`config.mk`:
```
export PLATFORM = asap7
export DESIGN_NAME = mmio_uart_transmitter
export DESIGN_NICKNAME = d
export VERILOG_FILES = /design/src/rtl/mmio_uart_transmitter.sv
export SDC_FILE = /design/constraint.sdc
export NUM_CORES = 1
export LEC_CHECK = 0
export BUFFER_PORTS_ARGS = -buffer_cell BUFx2_ASAP7_75t_R
export CORE_MARGIN = 1.5
export CORE_UTILIZATION = 61
export CORNER = TC
export CTS_BUF_LIST = BUFx2_ASAP7_75t_R
export DETAILED_ROUTE_END_ITERATION = 7
export HOLD_SLACK_MARGIN = 5.0
export PLACE_DENSITY = 0.84
export SLEW_MARGIN = 20
export SYNTH_ARGS = -nofsm -noshare
export SYNTH_HDL_FRONTEND = slang
export SYNTH_SLANG_ARGS = --single-unit
```
`constraint.sdc`:
```
# times in ps, capacitances in fF
create_clock -name clk -period 570 [get_ports clk]
set_input_delay 114 -clock clk [delete_from_list [all_inputs] [get_ports clk]]
set_output_delay 114 -clock clk [all_outputs]
set_load 1 [all_outputs]
```
`src/rtl/mmio_uart_transmitter.sv`:
```
`default_nettype none
// +----------------------------------------------------------------------------+
// | Module      : mmio_uart_transmitter                                        |
// | Description : Memory-mapped 8N1 UART transmitter. Stores to TX_ADDRESS     |
// |               queue bytes in a circular FIFO; loads from STATUS_ADDRESS    |
// |               return busy/empty/full/count. clk_stall holds the pipeline   |
// |               while the FIFO is full.                                      |
// | Revision    : 1.0 - initial release                                        |
// +----------------------------------------------------------------------------+
module mmio_uart_transmitter #(
  parameter int unsigned CLOCKS_PER_BIT  = 868,
  parameter int unsigned FIFO_DEPTH_LOG2 = 4,
  parameter logic [31:0] TX_ADDRESS      = 32'h2000,
  parameter logic [31:0] STATUS_ADDRESS  = 32'h2004
) (
  input  logic        clk,
  input  logic        reset,
  input  logic        request_write,
  input  logic        request_read,
  input  logic [31:0] full_address,
  input  logic [31:0] write_data,
  output logic        clk_stall,
  output logic [31:0] read_data,
  output logic        uart_tx,
  output logic        tx_busy
);

  localparam int unsigned c_DEPTH  = 1 << FIFO_DEPTH_LOG2;
  localparam int unsigned c_CNT_W  = FIFO_DEPTH_LOG2 + 1;
  localparam int unsigned c_BAUD_W = $clog2(CLOCKS_PER_BIT);
  localparam logic [c_BAUD_W-1:0] c_BAUD_LAST  = c_BAUD_W'(CLOCKS_PER_BIT - 1);
  localparam logic [c_CNT_W-1:0]  c_FULL_COUNT = c_CNT_W'(c_DEPTH);

  typedef enum logic [1:0] {
    S_IDLE  = 2'd0,
    S_START = 2'd1,
    S_DATA  = 2'd2,
    S_STOP  = 2'd3
  } tx_state_t;

  // FIFO storage and pointers
  logic [7:0]                 r_mem [c_DEPTH];
  logic [FIFO_DEPTH_LOG2-1:0] r_head;
  logic [FIFO_DEPTH_LOG2-1:0] r_tail;
  logic [c_CNT_W-1:0]         r_count;

  // Serializer state
  tx_state_t          r_state;
  tx_state_t          w_next_state;
  logic [c_BAUD_W-1:0] r_baud;
  logic [2:0]         r_bit_idx;
  logic [7:0]         r_shift;
  logic               r_uart_tx;
  logic [31:0]        r_read_data;

  logic        w_tx_hit;
  logic        w_status_hit;
  logic        w_empty;
  logic        w_full;
  logic        w_bit_end;
  logic        w_pop;
  logic        w_push;
  logic        w_tx_bit;
  logic        w_tx_busy;
  logic [31:0] w_status;

  // Only the low byte of a store carries transmit data.
  logic        w_unused_write_bits;
  assign w_unused_write_bits = ^write_data[31:8];

  assign w_tx_hit     = request_write && (full_address == TX_ADDRESS);
  // A simultaneous store wins the bus, so the status register is left alone.
  assign w_status_hit = request_read && !request_write && (full_address == STATUS_ADDRESS);
  assign w_empty      = (r_count == '0);
  assign w_full       = (r_count == c_FULL_COUNT);
  assign w_bit_end    = (r_baud == c_BAUD_LAST);

  // A pop frees a slot this very cycle, so a store to a full FIFO can still land.
  assign w_push    = w_tx_hit && (!w_full || w_pop);
  assign clk_stall = w_tx_hit && w_full && !w_pop;
  assign w_tx_busy = !w_empty || (r_state != S_IDLE);
  assign tx_busy   = w_tx_busy;
  assign uart_tx   = r_uart_tx;
  assign read_data = r_read_data;

  // Serializer next state, FIFO pop request and the line level for this bit.
  always_comb begin
    w_next_state = r_state;
    w_pop        = 1'b0;
    w_tx_bit     = 1'b1;
    case (r_state)
      S_IDLE: begin
        if (!w_empty) begin
          w_pop        = 1'b1;
          w_next_state = S_START;
        end
      end
      S_START: begin
        w_tx_bit = 1'b0;
        if (w_bit_end) w_next_state = S_DATA;
      end
      S_DATA: begin
        w_tx_bit = r_shift[0];
        if (w_bit_end && (r_bit_idx == 3'd7)) w_next_state = S_STOP;
      end
      S_STOP: begin
        w_tx_bit = 1'b1;
        // Chaining straight into START keeps back-to-back frames gapless.
        if (w_bit_end) begin
          if (!w_empty) begin
            w_pop        = 1'b1;
            w_next_state = S_START;
          end else begin
            w_next_state = S_IDLE;
          end
        end
      end
      default: w_next_state = S_IDLE;
    endcase
  end

  // Status word assembled from the current FIFO and serializer state.
  always_comb begin
    w_status                  = '0;
    w_status[0]               = w_tx_busy;
    w_status[1]               = w_empty;
    w_status[2]               = w_full;
    w_status[3 +: c_CNT_W]    = r_count;
  end

  // Serializer state register.
  always_ff @(posedge clk) begin
    if (reset) r_state <= S_IDLE;
    else       r_state <= w_next_state;
  end

  // Baud counter, bit index and shift register.
  always_ff @(posedge clk) begin
    if (reset) begin
      r_baud    <= '0;
      r_bit_idx <= 3'd0;
      r_shift   <= 8'd0;
    end else if (w_pop) begin
      r_shift   <= r_mem[r_head];
      r_baud    <= '0;
      r_bit_idx <= 3'd0;
    end else if (r_state != S_IDLE) begin
      if (w_bit_end) begin
        r_baud <= '0;
        if (r_state == S_DATA) begin
          r_shift   <= r_shift >> 1;
          r_bit_idx <= r_bit_idx + 3'd1;
        end
      end else begin
        r_baud <= r_baud + c_BAUD_W'(1);
      end
    end
  end

  // FIFO pointers and occupancy.
  always_ff @(posedge clk) begin
    if (reset) begin
      r_head  <= '0;
      r_tail  <= '0;
      r_count <= '0;
    end else begin
      if (w_push) r_tail <= r_tail + FIFO_DEPTH_LOG2'(1);
      if (w_pop)  r_head <= r_head + FIFO_DEPTH_LOG2'(1);
      case ({w_push, w_pop})
        2'b10:   r_count <= r_count + c_CNT_W'(1);
        2'b01:   r_count <= r_count - c_CNT_W'(1);
        default: r_count <= r_count;
      endcase
    end
  end

  // FIFO data write; contents need no reset because the pointers gate them.
  always_ff @(posedge clk) begin
    if (!reset && w_push) r_mem[r_tail] <= write_data[7:0];
  end

  // Registered serial line and status read port.
  always_ff @(posedge clk) begin
    if (reset) begin
      r_uart_tx   <= 1'b1;
      r_read_data <= 32'd0;
    end else begin
      r_uart_tx <= w_tx_bit;
      if (w_status_hit) r_read_data <= w_status;
    end
  end

endmodule
`default_nettype wire

```
; Word level (Yosys, flattened, before mapping)
; Memories as Yosys holds them, arrays and structs flattened. A register that Yosys moved wholly into a read port is not among the register bits.
; Index checks and enable logic that the tools add are counted.
[classes]
add_sub_neg = 6
eq_ne = 14
muxes = 20
n_reduce_logical = 26
[ops]
columns = operator, n
row1 = $eq A32 B14 Y1 const B, 2
row2 = $mux W8, 4
row3 = $add A10 B1 Y10 const B, 1
row4 = $eq A10 B10 Y1 const B, 1
row5 = $mux W10, 1
row6 = $pmux W5 S2, 1
row7 = $reduce_bool A2 Y1, 5
row8 = $add A4 B1 Y4 const B, 2
row9 = $logic_and A1 B1 Y1, 8
row10 = $mux W2, 4
row11 = $mux W4, 2
row12 = $ne A2 B2 Y1 const B, 4
row13 = $pmux W2 S4, 1
row14 = $eq A2 B2 Y1 const B, 3
row15 = $reduce_and A3 Y1, 2
row16 = $add A5 B1 Y5 const B, 1
row17 = $eq A5 B5 Y1 const B, 1
row18 = $logic_not A1 Y1, 5
row19 = $logic_not A5 Y1, 1
row20 = $mux W1, 5
row21 = $sub A5 B1 Y5 const B, 1
row22 = $eq A2 B1 Y1 const B, 2
row23 = $pmux W1 S2, 2
row24 = $reduce_and A4 Y1, 1
row25 = other kinds (5), 6
[word_totals]
register_bits = 45
mem_bits_rw = 128
inputBits = 68
out_inout_bits = 35
word_cells = 76
memories = 1
[memory_table]
columns = memory, words, word_bits, rd, rd_clocked_by_memory_dff, write_ports, line_no
row1 = r_mem, 16, 8, 1, 1, 1, 42  ; logic [7:0] r_mem [c_DEPTH];

; Longest topological paths before layout
; Gate-level depths: netlist (run 1).
[logic_depth]
ltp_word = 9
mapped_depth = 12
ltp_nobuf = 10

; Worst setup path after synthesis (run 1)
; Ideal clock, no wire load.
[synth_path]
kind = input port to flip-flop
startpoint = in full_address[3]
endpoint = reg r_count[3]
setup_time_ps = 19.4
arrival_time_ps = 465.1
t_required_ps = 550.6
slack_ps = 85.5
stages = 12
n_path_buf = 2
path_cell_list = OR4x1 > OR5x1 > OR5x1 > BUFx3 > AND3x1 > BUFx6f > FAx1 > INVx1 > FAx1 > AND4x1 > AO21x1 > AO21x1
[synth_between]
elab_chain_cells = 5
word_cells_on_any_way = 7
cone_classes = eq/ne (3) / mux (1) / reduce/logical (3)
[synth_lines]
columns = item, line_no
row1 = "start, declared", 20  ; input logic [31:0] full_address,
row2 = $eq A32 B14 Y1 (*), 71  ; assign w_tx_hit = request_write && (full_address == TX_ADDRESS);
row3 = $logic_and A1 B1 Y1 (*), 71
row4 = $logic_and A1 B1 Y1 (*), 79  ; assign w_push = w_tx_hit && (!w_full || w_pop);
row5 = $eq A2 B1 Y1 or $eq A2 B2 Y1 (tied branches), 169  ; case ({w_push, w_pop})
row6 = $pmux W5 S2 or $reduce_bool A2 Y1 (tied branches), --
row7 = "end signal, assigned", 170  ; 2'b10: r_count <= r_count + c_CNT_W'(1);
row8 = "end signal, assigned", 171  ; 2'b01: r_count <= r_count - c_CNT_W'(1);
row9 = "end signal, assigned", 172  ; default: r_count <= r_count;
row10 = "end, declared", 45  ; logic [c_CNT_W-1:0] r_count;
; Mark *: on every way between the ends. The rest lies on a longest branch, timed or not.
; A chain may end at the register's enable or synchronous reset.

; Worst setup path in the final report (run 1)
[layout_path]
startpoint = in full_address[3]
endpoint = out clk_stall
[layout_between]
elab_chain_cells = 4
[layout_lines]
columns = item, line_no
row1 = $eq A32 B14 Y1, 71
row2 = $logic_and A1 B1 Y1, 71
row3 = $logic_and A1 B1 Y1 (2 in a row), 80  ; assign clk_stall = w_tx_hit && w_full && !w_pop;
row4 = "end, declared", 22  ; output logic clk_stall,
; Every way passes these cells.

==> results of run 1 <==
[cell families (layout without fill, tap and decap cells)]
logic type	after synthesis	after routing	synth area share, %
XOR/XNOR	9	9	1.11
other	1	24	0.0333
AO/OA/AOI/OAI	298	298	23.3
AND/OR/NAND/NOR	349	349	24.3
adder cells (fa/ha/maj)	2	2	0.311
flip-flops	177	177	39.3
buffers and inverters	254	257	11.6
[layout by cell type (no fill, tap or decap), types with 2 or more instances in the layout]
master        count
OR4x1            11
INVx4             2
AO21x1           92
CKINVDCx6p67      3
AND5x1            2
OR2x2             7
NAND2x1         102
OA211x2          71
OAI21x1           7
DFFHQNx1        176
OR3x1            35
OA21x2           46
AND5x2            4
AO21x2           68
INVx8             2
AND2x2           16
XOR2x2            7
OR5x1             7
FAx1              2
INVx5             2
INVx1           160
BUFx3            10
AOI21x1          10
BUFx2            71
NOR2x1           21
AOI211x1          3
AND3x1          135
OR4x2             2
TIELOx1          24
CKINVDCx5p33      4
OR2x4             2
AND4x1            4
[registers in the layout, summed over array words and instances (netlist names), named ones only]
register	count
r_baud	10
r_bit_idx	3
r_shift	8
r_count	5
uart_tx	1
r_tail	4
r_head	4
r_mem	128
read_data	8
r_state	2
[critical path, stage by stage]
cell    delay (ps)
BUFx2           17
OR4x1           37
OR5x1           53
OR5x1           44
BUFx3           31
NOR2x1          15
BUFx2           20
[cell usage after synthesis]
cell type	number
AOI21x1	10
AND2x2	16
BUFx3	7
BUFx6f	10
DFFHQNx1	177
OA211x2	71
OA21x2	46
XOR2x2	7
AO21x1	92
OR2x2	7
XNOR2x2	1
AND5x2	4
BUFx4	7
AND4x2	1
OAI21x1	7
AOI22x1	1
NAND2x1	102
XNOR2x1	1
INVx1	160
AOI211x1	3
BUFx4f	1
FAx1	2
TIELOx1	1
OR4x2	2
AND4x1	4
AND5x1	2
AND3x1	135
NOR2x1	21
BUFx2	67
OR5x1	7
OR4x1	11
OR2x4	2
BUFx12f	2
OR3x1	35
AO21x2	68
[final timing paths]
check        slack (ps)  cells after the start              startpoint                      end
min                  54                      2                   reset  r_state[0]$_SDFFE_PP0P_
max                 123                      7         full_address[3]                clk_stall
max reg2reg         124                     10  r_baud[2]$_SDFFE_PP0P_  r_count[3]$_SDFFE_PP0P_
min reg2reg          64                      2   r_mem[7][0]$_DFFE_PP_    r_mem[7][0]$_DFFE_PP_
[metal layers]
metal	share of wire [%]	wire (µm)	track usage, %	up-vias
M7	0	0	0	-
M6	0	0	0	0
M5	4.5	115	3.11	2
M4	10	265	2.27	99
M3	50	1290	20.6	636
M2	35	885	21.2	4902
M1	-	-	-	3640
[power breakdown]
part           internal, mW  switching [mW]  leakage (nW)  total, mW
registers             0.399          0.0331          38.9      0.432
logic                 0.152           0.171          89.4      0.323
clock network        0.0505           0.153          3.33      0.204
[per-stage QoR]
stage               hold slack (ps)  utilization, %  total power, mW  cell area [µm²]
floorplan                      63.6               -            0.737              132
global placement               64.8            63.1            0.766              132
detailed placement             65.1            63.1            0.768              132
CTS                            52.3            65.2            0.956              137
global route                   50.3            65.2            0.986              137
finish                         53.6            65.2            0.959              137
[area by class of cell]
class | count | area, µm² | share of cell area (%)
Sequential cell | 177 | 51.6 | 37.8
Inverter | 160 | 7.00 | 5.12
Tap cell | 106 | 3.09 | 2.26
Clock inverter | 15 | 3.18 | 2.33
Clock buffer | 17 | 1.24 | 0.907
Timing Repair Buffer | 65 | 4.96 | 3.63
Multi-Input combinational cell | 658 | 64.5 | 47.2
Tie cell | 24 | 1.05 | 0.768
==> key figures, run 1 <==
Synthesis
  • Ys Warns: 1
  • Post-synthesis register bit count: 177
  • Yosys cell types: 35
  • Synth Cell Area: 131 µm²
  • Top post-synthesis cells by area: DFFHQNx1 39%, AND3x1 9.0%, NAND2x1 6.8%
  • Synth top area share: between 30% and 40%
  • Largest area contributor in the netlist: DFFHQNx1
  • Seq/Total Area, Yosys: between 30% and 40%
  • Synth Area per Inst: ~0.12 µm²
  • Cells after Synth: roughly 1100

Clock tree
  • Max Buffers Root-to-Sink: 2
  • Total CTS buffers: 17
  • H-tree depth: 4
  • Clk Latency, worst-skew pair: 92 ps
  • Cts hold-fix bufs: 0
  • Worst-path clk slew: ~53 ps
  • # resized after CTS: 0
  • CTS tree: done
  • Post-CTS Repair Setup Buffers: 0
  • CTS Sinks: 177
  • Root Buffer: BUFx2

Setup path
  • Crit path kind: input pin to output port
  • Worst setup EP type: output port
  • Worst Path Arrival: 333 ps
  • Worst-path fanout max: 10
  • WP data required: approximately 460 ps
  • Startpoint Class: input pin

Finish
  • ANT cells: 0
  • Layout fillers: 1110
  • Fraction of layout cells with a size suffix above 1: a little under 30%
  • Post-Layout Cell Count: 1222
  • Layout area overhead: 3.95%
  • Fin nets: 1173

Place
  • Routability cong.: 0.569
  • Pre-CTS setup slack: 69.0 ps
  • Dpl cells: 1190
  • Port buffer count: 54
  • Dpl hpwl: 1.70 mm

Global route
  • Total track usage: 9.73%
  • Total congestion overflow: 0
  • Largest net degree at the start of global routing: 52
  • Vias in the first global route: 8370
  • First-pass GRT wire length: 4.06 mm

Die
  • Starting Density: 62.8%
  • Core area: 209 µm²
  • Die area: between 300 and 400 µm²
  • I/O pin cnt: 103
  • Die X: 17.7 µm
  • Die height: 17.7 µm
  • FP Rows: 53

Timing
  • Final setup margin: 123 ps
  • Final Critical Period: about 450 ps
  • Final hold vios: 0
  • F_max: 2.24 GHz
  • Final slew viol count: 0
  • Setup TNS: 0 ps
  • Final setup violation count: 0
  • Setup Skew: 10.8 ps
  • Max_slew headroom: ~35%
  • RSZ-0062 raised after global routing: false
  • Worst slew pin tran: 209 ps
  • Final worst path period share: about 78%

Detailed routing
  • Pre-antenna DRT Iters: 4
  • Initial DRC Count: 192
  • Final ANT Viol Nets: 0
  • Remaining DRCs: 0
  • Via/cell ratio: about 7.6
  • Routed len/inst: 2.09 µm
  • Via Count: about 9300
  • Final WL: 2.56 mm

Power
  • P_leak: 132 nW
  • Power per Cell Area: 7020 mW/mm²
  • Peak VDD IR: approximately 3.5 mV

Run status
  • Status: complete, no violations

Run
  • Total of max-cap violations: 0

Min path
  • Worst Hold Class: input pin to register
Power figures use the tool's default switching activity.
==> run 2: changes to the inputs <==
--- a/config.mk
+++ b/config.mk
@@ -7,12 +7,12 @@
 export LEC_CHECK = 0
 export BUFFER_PORTS_ARGS = -buffer_cell BUFx2_ASAP7_75t_R
 export CORE_MARGIN = 1.5
-export CORE_UTILIZATION = 61
+export CORE_UTILIZATION = 55
 export CORNER = TC
 export CTS_BUF_LIST = BUFx2_ASAP7_75t_R
 export DETAILED_ROUTE_END_ITERATION = 7
 export HOLD_SLACK_MARGIN = 5.0
-export PLACE_DENSITY = 0.84
+export PLACE_DENSITY = 0.8
 export SLEW_MARGIN = 20
 export SYNTH_ARGS = -nofsm -noshare
 export SYNTH_HDL_FRONTEND = slang
==> constraint.sdc (replaced) <==
# times in ps, capacitances in fF
create_clock -name clk -period 390 [get_ports clk]
set_input_delay 78 -clock clk [delete_from_list [all_inputs] [get_ports clk]]
set_output_delay 78 -clock clk [all_outputs]
set_load 1 [all_outputs]
==> key figures, run 2 (synthesized netlist as in run 1, its figures left out) <==
Detailed routing
  • Initial DRC Count: 243 (was 192)
  • Remaining DRCs: 0 (unchanged)
  • Final ANT Viol Nets: 0 (unchanged)
  • Routed len/inst: 2.02 µm (was 2.09 µm)
  • Final WL: 2.58 mm (was 2.56 mm)
  • Pre-antenna DRT Iters: 4 (unchanged)
  • Via/cell ratio: 7.30 (was 7.59)
  • Via Count: 9312 (was 9279)

Global route
  • First-pass GRT wire length: 4.10 mm (was 4.06 mm)
  • Largest net degree at the start of global routing: 48 (was 52)
  • Vias in the first global route: 8638 (was 8370)
  • Total congestion overflow: 0 (unchanged)
  • Total track usage: 9.05% (was 9.73%)

Setup path
  • Worst path most repeated cell: BUFx3
  • WP data required: 461 ps (was 456 ps)
  • R2R cell count: 11 (was 10)
  • Worst path max stage delay: 70 ps (was 53 ps)
  • Startpoint Class: register (was input pin)
  • Crit path kind: register to register (was input pin to output port)
  • CP delay by family, top: simple AND/OR/NAND/NOR gates (unchanged)
  • R2r startpoint: r_baud[6]$_SDFFE_PP0P_ (was r_baud[2]$_SDFFE_PP0P_)
  • R2r setup slk: 10 ps (was 124 ps)
  • Slowest library cell on the worst path: DFFHQNx1 (was OR5x1)
  • Worst reg2reg path endpoint: r_count[4]$_SDFFE_PP0P_ (was r_count[3]$_SDFFE_PP0P_)
  • CP Buf/Inv Count: 2 (was 3)
  • Worst Path Arrival: 452 ps (was 333 ps)
  • Worst-path fanout max: 5 (was 10)
  • Worst setup EP type: register (was output port)
  • Cell Chain, Critical Path: NOR2x1 > AND5x2 > AO21x1 > AND3x1 > FAx1 > BUFx3 > OR3x1 > AOI211x1 > BUFx3 > OAI21x1 > AOI21x1 (was BUFx2 > OR4x1 > OR5x1 > OR5x1 > BUFx3 > NOR2x1 > BUFx2)

Clock tree
  • Max Buffers Root-to-Sink: 2 (unchanged)
  • Total CTS buffers: 17 (unchanged)
  • Clk Latency, worst-skew pair: 91 ps (was 92 ps)
  • H-tree depth: 4 (unchanged)
  • CTS tree: done (unchanged)
  • Root Buffer: BUFx2 (unchanged)
  • Worst-path clk slew: 51 ps (was 53 ps)
  • Cts hold-fix bufs: 0 (unchanged)
  • CTS Sinks: 177 (unchanged)

Die
  • Die X: 18.5 µm (was 17.7 µm)
  • I/O pin cnt: 103 (unchanged)
  • Die area: 341 µm² (was 313 µm²)
  • Starting Density: 56.3% (was 62.8%)
  • Core area: 234 µm² (was 209 µm²)
  • FP Rows: 56 (was 53)
  • Die height: 18.5 µm (was 17.7 µm)

Min path
  • Hold endpoint: r_count[4]$_SDFFE_PP0P_ (was r_state[0]$_SDFFE_PP0P_)
  • HP Start: reset (unchanged)
  • Hold depth: 3 (was 2)
  • Worst Hold Class: input pin to register (unchanged)

Timing
  • Worst slew pin tran: 168 ps (was 209 ps)
  • Final Critical Period: between 300 and 400 ps
  • Final hold vios: 0 (unchanged)
  • Setup Skew: 9.86 ps (was 10.8 ps)
  • Final worst path period share: 97.6%
  • Final slew viol count: 0 (unchanged)
  • Max_slew headroom: 47.4% (was 34.6%)
  • Final setup violation count: 0 (unchanged)
  • F_max: 2.63 GHz

Power
  • Power Total: 1.40 mW (was 0.959 mW)
  • P_leak: 141 nW (was 132 nW)
  • Peak VDD IR: 4.57 mV (was 3.50 mV)
  • Power per Cell Area: 9970 mW/mm² (was 7020 mW/mm²)

Finish
  • Most common cell after layout, fill and taps aside: DFFHQNx1 (unchanged)
  • Commonest cells after routing, fill and taps aside: 176 x DFFHQNx1, 160 x INVx1, 135 x AND3x1, 102 x NAND2x1, 92 x AO21x1 (unchanged)
  • Largest register FFs: 128 (unchanged)
  • Layout area overhead: 6.61% (was 3.95%)
  • Most flops, register: r_mem (unchanged)
  • Layout fillers: 1205 (was 1110)
  • Fin nets: 1221 (was 1173)
  • Fraction of layout cells with a size suffix above 1: 31.9% (was 28.9%)
  • Fin area: 140 µm² (was 137 µm²)
  • ANT cells: 0 (unchanged)
  • Regs by FF count: r_mem: 128 flops, r_baud: 10 flops (unchanged)

Run
  • Total of max-cap violations: 0 (unchanged)

Run status
  • Status: complete, no violations (unchanged)

Place
  • Dpl hpwl: 1.81 mm (was 1.70 mm)
  • Routability cong.: 0.557 (was 0.569)
  • Port buffer count: 54 (unchanged)
  • DP Area: 136 µm² (was 132 µm²)
run 2: worst max-delay path by stage:
stage	depth (start not counted)	endpoint	start	slack, ps
after global routing	5	clk_stall	r_baud[6]$_SDFFE_PP0P_	-1
final	11	r_count[4]$_SDFFE_PP0P_	r_baud[6]$_SDFFE_PP0P_	10
after CTS	11	r_count[4]$_SDFFE_PP0P_	r_baud[2]$_SDFFE_PP0P_	1
after detailed placement	11	r_count[3]$_SDFFE_PP0P_	full_address[3]	-44
after floorplan	12	r_count[3]$_SDFFE_PP0P_	full_address[3]	-55
after global placement	11	r_count[3]$_SDFFE_PP0P_	full_address[3]	-37
run 2: power by group:
part	switching, mW	internal (mW)
sequential	0.0305	0.583
combinational	0.269	0.244
clock	0.205	0.0649
total	0.505	0.892
run 2: metrics by stage:
step / setup WS (ps) / std cells / hold WS, ps / TNS, ps / util [%]
after floorplan: -55.1 / 1113 / 63.6 / -111 / -
after global placement: -37.2 / 1234 / 64.8 / -76.9 / 58.3
after global routing: -1.02 / 1276 / 17.8 / -1.73 / 60.0
final: 9.51 / 1276 / 26.5 / 0 / 60.0
after CTS: 1.34 / 1267 / 23.0 / 0 / 59.7
after detailed placement: -43.6 / 1234 / 65.1 / -94.4 / 58.3
run 2: final cells by class:
| cell class | count | area, µm² | area share, % |
|---|---|---|---|
| repair buffers | 113 | 9.64 | 6.88 |
| clock inverters | 15 | 1.76 | 1.26 |
| well taps | 112 | 3.27 | 2.33 |
| clock buffers | 17 | 1.24 | 0.884 |
| flip-flops and latches | 177 | 51.6 | 36.9 |
| multi-input cells | 658 | 64.5 | 46.0 |
| tie cells | 24 | 1.05 | 0.749 |
| inverters | 160 | 7.00 | 4.99 |
run 2: per-layer routing:
| metal | wire [µm] | GRT usage (%) |
|---|---|---|
| M2 | 954 | 21.1 |
| M3 | 1280 | 18.4 |
| M4 | 256 | 1.56 |
| M5 | 96 | 2.87 |
| M6 | 0 | 0 |
| M7 | 0 | 0 |
run 2: timing repair:
item,4_1_cts,5_1_grt
gates cloned,0,0
pin swaps,1,2
setup buffers,2,9
resized for setup,0,1
endpoints found under the setup margin,1,2
run 2: tightest hold or removal path, stage by stage:
cell,delay (ps)
BUFx2,14
BUFx3,29
AOI21x1,12
==> run 3: changes to the inputs <==
--- a/config.mk
+++ b/config.mk
@@ -11,6 +11,7 @@
 export CORNER = TC
 export CTS_BUF_LIST = BUFx2_ASAP7_75t_R
 export DETAILED_ROUTE_END_ITERATION = 7
+export GPL_TIMING_DRIVEN = 0
 export HOLD_SLACK_MARGIN = 5.0
 export PLACE_DENSITY = 0.8
 export SLEW_MARGIN = 20
==> key figures, run 3 (synthesized netlist as in run 1, its figures left out) <==
Timing
  • Final Critical Period: 382 ps (was 380 ps)
  • Final hold vios: 0 (unchanged)
  • Worst slew pin tran: 90.2 ps (was 168 ps)
  • RSZ-0062 raised after global routing: true
  • Final slew viol count: 0 (unchanged)
  • Max_slew headroom: 71.8% (was 47.4%)
  • Final worst path period share: 97.8% (was 97.6%)
  • Final setup margin: 8.45 ps (was 9.51 ps)
  • F_max: 2.62 GHz (was 2.63 GHz)
  • Setup Skew: 9.77 ps (was 9.86 ps)
  • Final setup violation count: 0 (unchanged)

Setup path
  • Worst reg2reg path endpoint: r_count[4]$_SDFFE_PP0P_ (unchanged)
  • Setup crit end: clk_stall (was r_count[4]$_SDFFE_PP0P_)
  • R2R cell count: 11 (unchanged)
  • Crit path from: r_baud[7]$_SDFFE_PP0P_ (was r_baud[6]$_SDFFE_PP0P_)
  • Worst-path fanout max: 4 (was 5)
  • Worst Path Arrival: 304 ps (was 452 ps)
  • Crit path kind: register to output port (was register to register)
  • Worst setup EP type: output port (was register)
  • R2r setup slk: 9 ps (was 10 ps)
  • R2r startpoint: r_baud[7]$_SDFFE_PP0P_ (was r_baud[6]$_SDFFE_PP0P_)
  • Startpoint Class: register (unchanged)
  • WP data required: 312 ps (was 461 ps)

Global route
  • Total congestion overflow: 0 (unchanged)
  • Total track usage: 10.2% (was 9.05%)
  • Largest net degree at the start of global routing: 17 (was 48)
  • First-pass GRT wire length: 4.47 mm (was 4.10 mm)
  • Vias in the first global route: 8737 (was 8638)

Power
  • Peak VDD IR: 4.88 mV (was 4.57 mV)
  • P_leak: 148 nW (was 141 nW)
  • Power per Cell Area: 9900 mW/mm² (was 9970 mW/mm²)

Detailed routing
  • Routed len/inst: 2.20 µm (was 2.02 µm)
  • Final ANT Viol Nets: 0 (unchanged)
  • Pre-antenna DRT Iters: 4 (unchanged)
  • Final WL: 2.93 mm (was 2.58 mm)
  • Initial DRC Count: 233 (was 243)
  • Remaining DRCs: 0 (unchanged)
  • Via Count: 9795 (was 9312)
  • Via/cell ratio: 7.38 (was 7.30)

Clock tree
  • Cts hold-fix bufs: 0 (unchanged)
  • Root Buffer: BUFx2 (unchanged)
  • H-tree depth: 4 (unchanged)
  • Worst-path clk slew: 49 ps (was 51 ps)
  • CTS Sinks: 177 (unchanged)
  • Max Buffers Root-to-Sink: 2 (unchanged)
  • Clk Latency, worst-skew pair: 92 ps (was 91 ps)
  • CTS tree: done (unchanged)
  • Total CTS buffers: 17 (unchanged)

Finish
  • Largest register FFs: 128 (unchanged)
  • Layout area overhead: 9.66% (was 6.61%)
  • Commonest cells after routing, fill and taps aside: 177 x DFFHQNx1, 159 x INVx1, 136 x BUFx2, 135 x AND3x1, 102 x NAND2x1 (was 176 x DFFHQNx1, 160 x INVx1, 135 x AND3x1, 102 x NAND2x1, 92 x AO21x1)
  • Fin area: 144 µm² (was 140 µm²)
  • ANT cells: 0 (unchanged)
  • Regs by FF count: r_mem: 128 flops, r_baud: 10 flops (unchanged)
  • Most flops, register: r_mem (unchanged)
  • Fin nets: 1273 (was 1221)
  • Layout fillers: 1204 (was 1205)
  • Most common cell after layout, fill and taps aside: DFFHQNx1 (unchanged)
  • Fraction of layout cells with a size suffix above 1: 34.8% (was 31.9%)

Place
  • Pre-CTS setup slack: -90.9 ps (was -43.6 ps)
  • Dpl hpwl: 2.09 mm (was 1.81 mm)
  • Routability cong.: 0.578 (was 0.557)
  • DP Area: 140 µm² (was 136 µm²)
  • Port buffer count: 54 (unchanged)

Min path
  • Worst Hold Class: input pin to register (unchanged)

Die
  • Starting Density: 56.3% (unchanged)
  • I/O pin cnt: 103 (unchanged)
  • FP Rows: 56 (unchanged)
  • Die X: 18.5 µm (unchanged)
  • Die height: 18.5 µm (unchanged)
  • Die area: 341 µm² (unchanged)
  • Core area: 234 µm² (unchanged)

Run
  • Total of max-cap violations: 0 (unchanged)

Run status
  • Status: complete, no violations (unchanged)
==> run 3: area by class of cell <==
type                            count  area (µm²)  area share (%)
Multi-Input combinational cell    658        64.5            44.8
Sequential cell                   177        51.6            35.8
Buffer                             93        8.31            5.77
Inverter                          160        7.01            4.87
Timing Repair Buffer               72        5.53            3.83
Tap cell                          112        3.27            2.27
Clock inverter                     14        1.52            1.05
Clock buffer                       18        1.31           0.910
Tie cell                           24        1.05           0.728
==> run 3: per-stage QoR <==
stage | cells | utilization, % | TNS [ps] | hold slack (ps) | power (mW)
global route | 1328 | 61.7 | -23.5 | 5.28 | 1.47
global placement | 1279 | 59.8 | -428 | 64.7 | 1.16
detailed placement | 1279 | 59.8 | -433 | 65.0 | 1.16
CTS | 1320 | 61.4 | -2.46 | 12.0 | 1.42
floorplan | 1113 | - | -111 | 63.6 | 1.08
finish | 1328 | 61.7 | 0 | 11.5 | 1.43
==> run 3: power by group <==
| group | total (mW) | switching (mW) | internal [mW] |
|---|---|---|---|
| registers | 0.602 | 0.0198 | 0.582 |
| clock network | 0.273 | 0.206 | 0.0670 |
| logic | 0.552 | 0.297 | 0.255 |
==> run 3: critical path: stages (launching register included) <==
cell,delay [ps]
DFFHQNx1,68
AND4x2,41
AND5x2,47
AO21x2,27
NOR2x1,10
BUFx3,19
==> run 3: worst min-delay path by stage <==
stage	start	to	slack (ps)	cells after the start
2_1_floorplan	r_mem[11][0]$_DFFE_PP_	r_mem[11][0]$_DFFE_PP_	64	2
5_1_grt	reset	r_count[2]$_SDFFE_PP0P_	5	3
6_report	reset	r_count[2]$_SDFFE_PP0P_	11	3
3_5_place_dp	r_mem[7][1]$_DFFE_PP_	r_mem[7][1]$_DFFE_PP_	65	2
4_1_cts	reset	r_count[1]$_SDFFE_PP0P_	12	3
3_3_place_gp	r_mem[11][6]$_DFFE_PP_	r_mem[11][6]$_DFFE_PP_	65	2
==> run 3: layer usage <==
metal | wire length (µm) | up-vias | GRT usage (%)
M6 | 0 | 0 | 0
M5 | 97 | 2 | 2.67
M7 | 0 | - | 0
M1 | - | 3840 | -
M2 | 1040 | 5117 | 23.2
M4 | 364 | 107 | 3.23
M3 | 1420 | 729 | 20.4
==> run 3: repair_timing <==
item,in CTS,in global routing
pin swaps,6,6
setup buffers,9,9
setup endpoints to repair,4,4
cloned,0,0
gates resized for setup,4,1
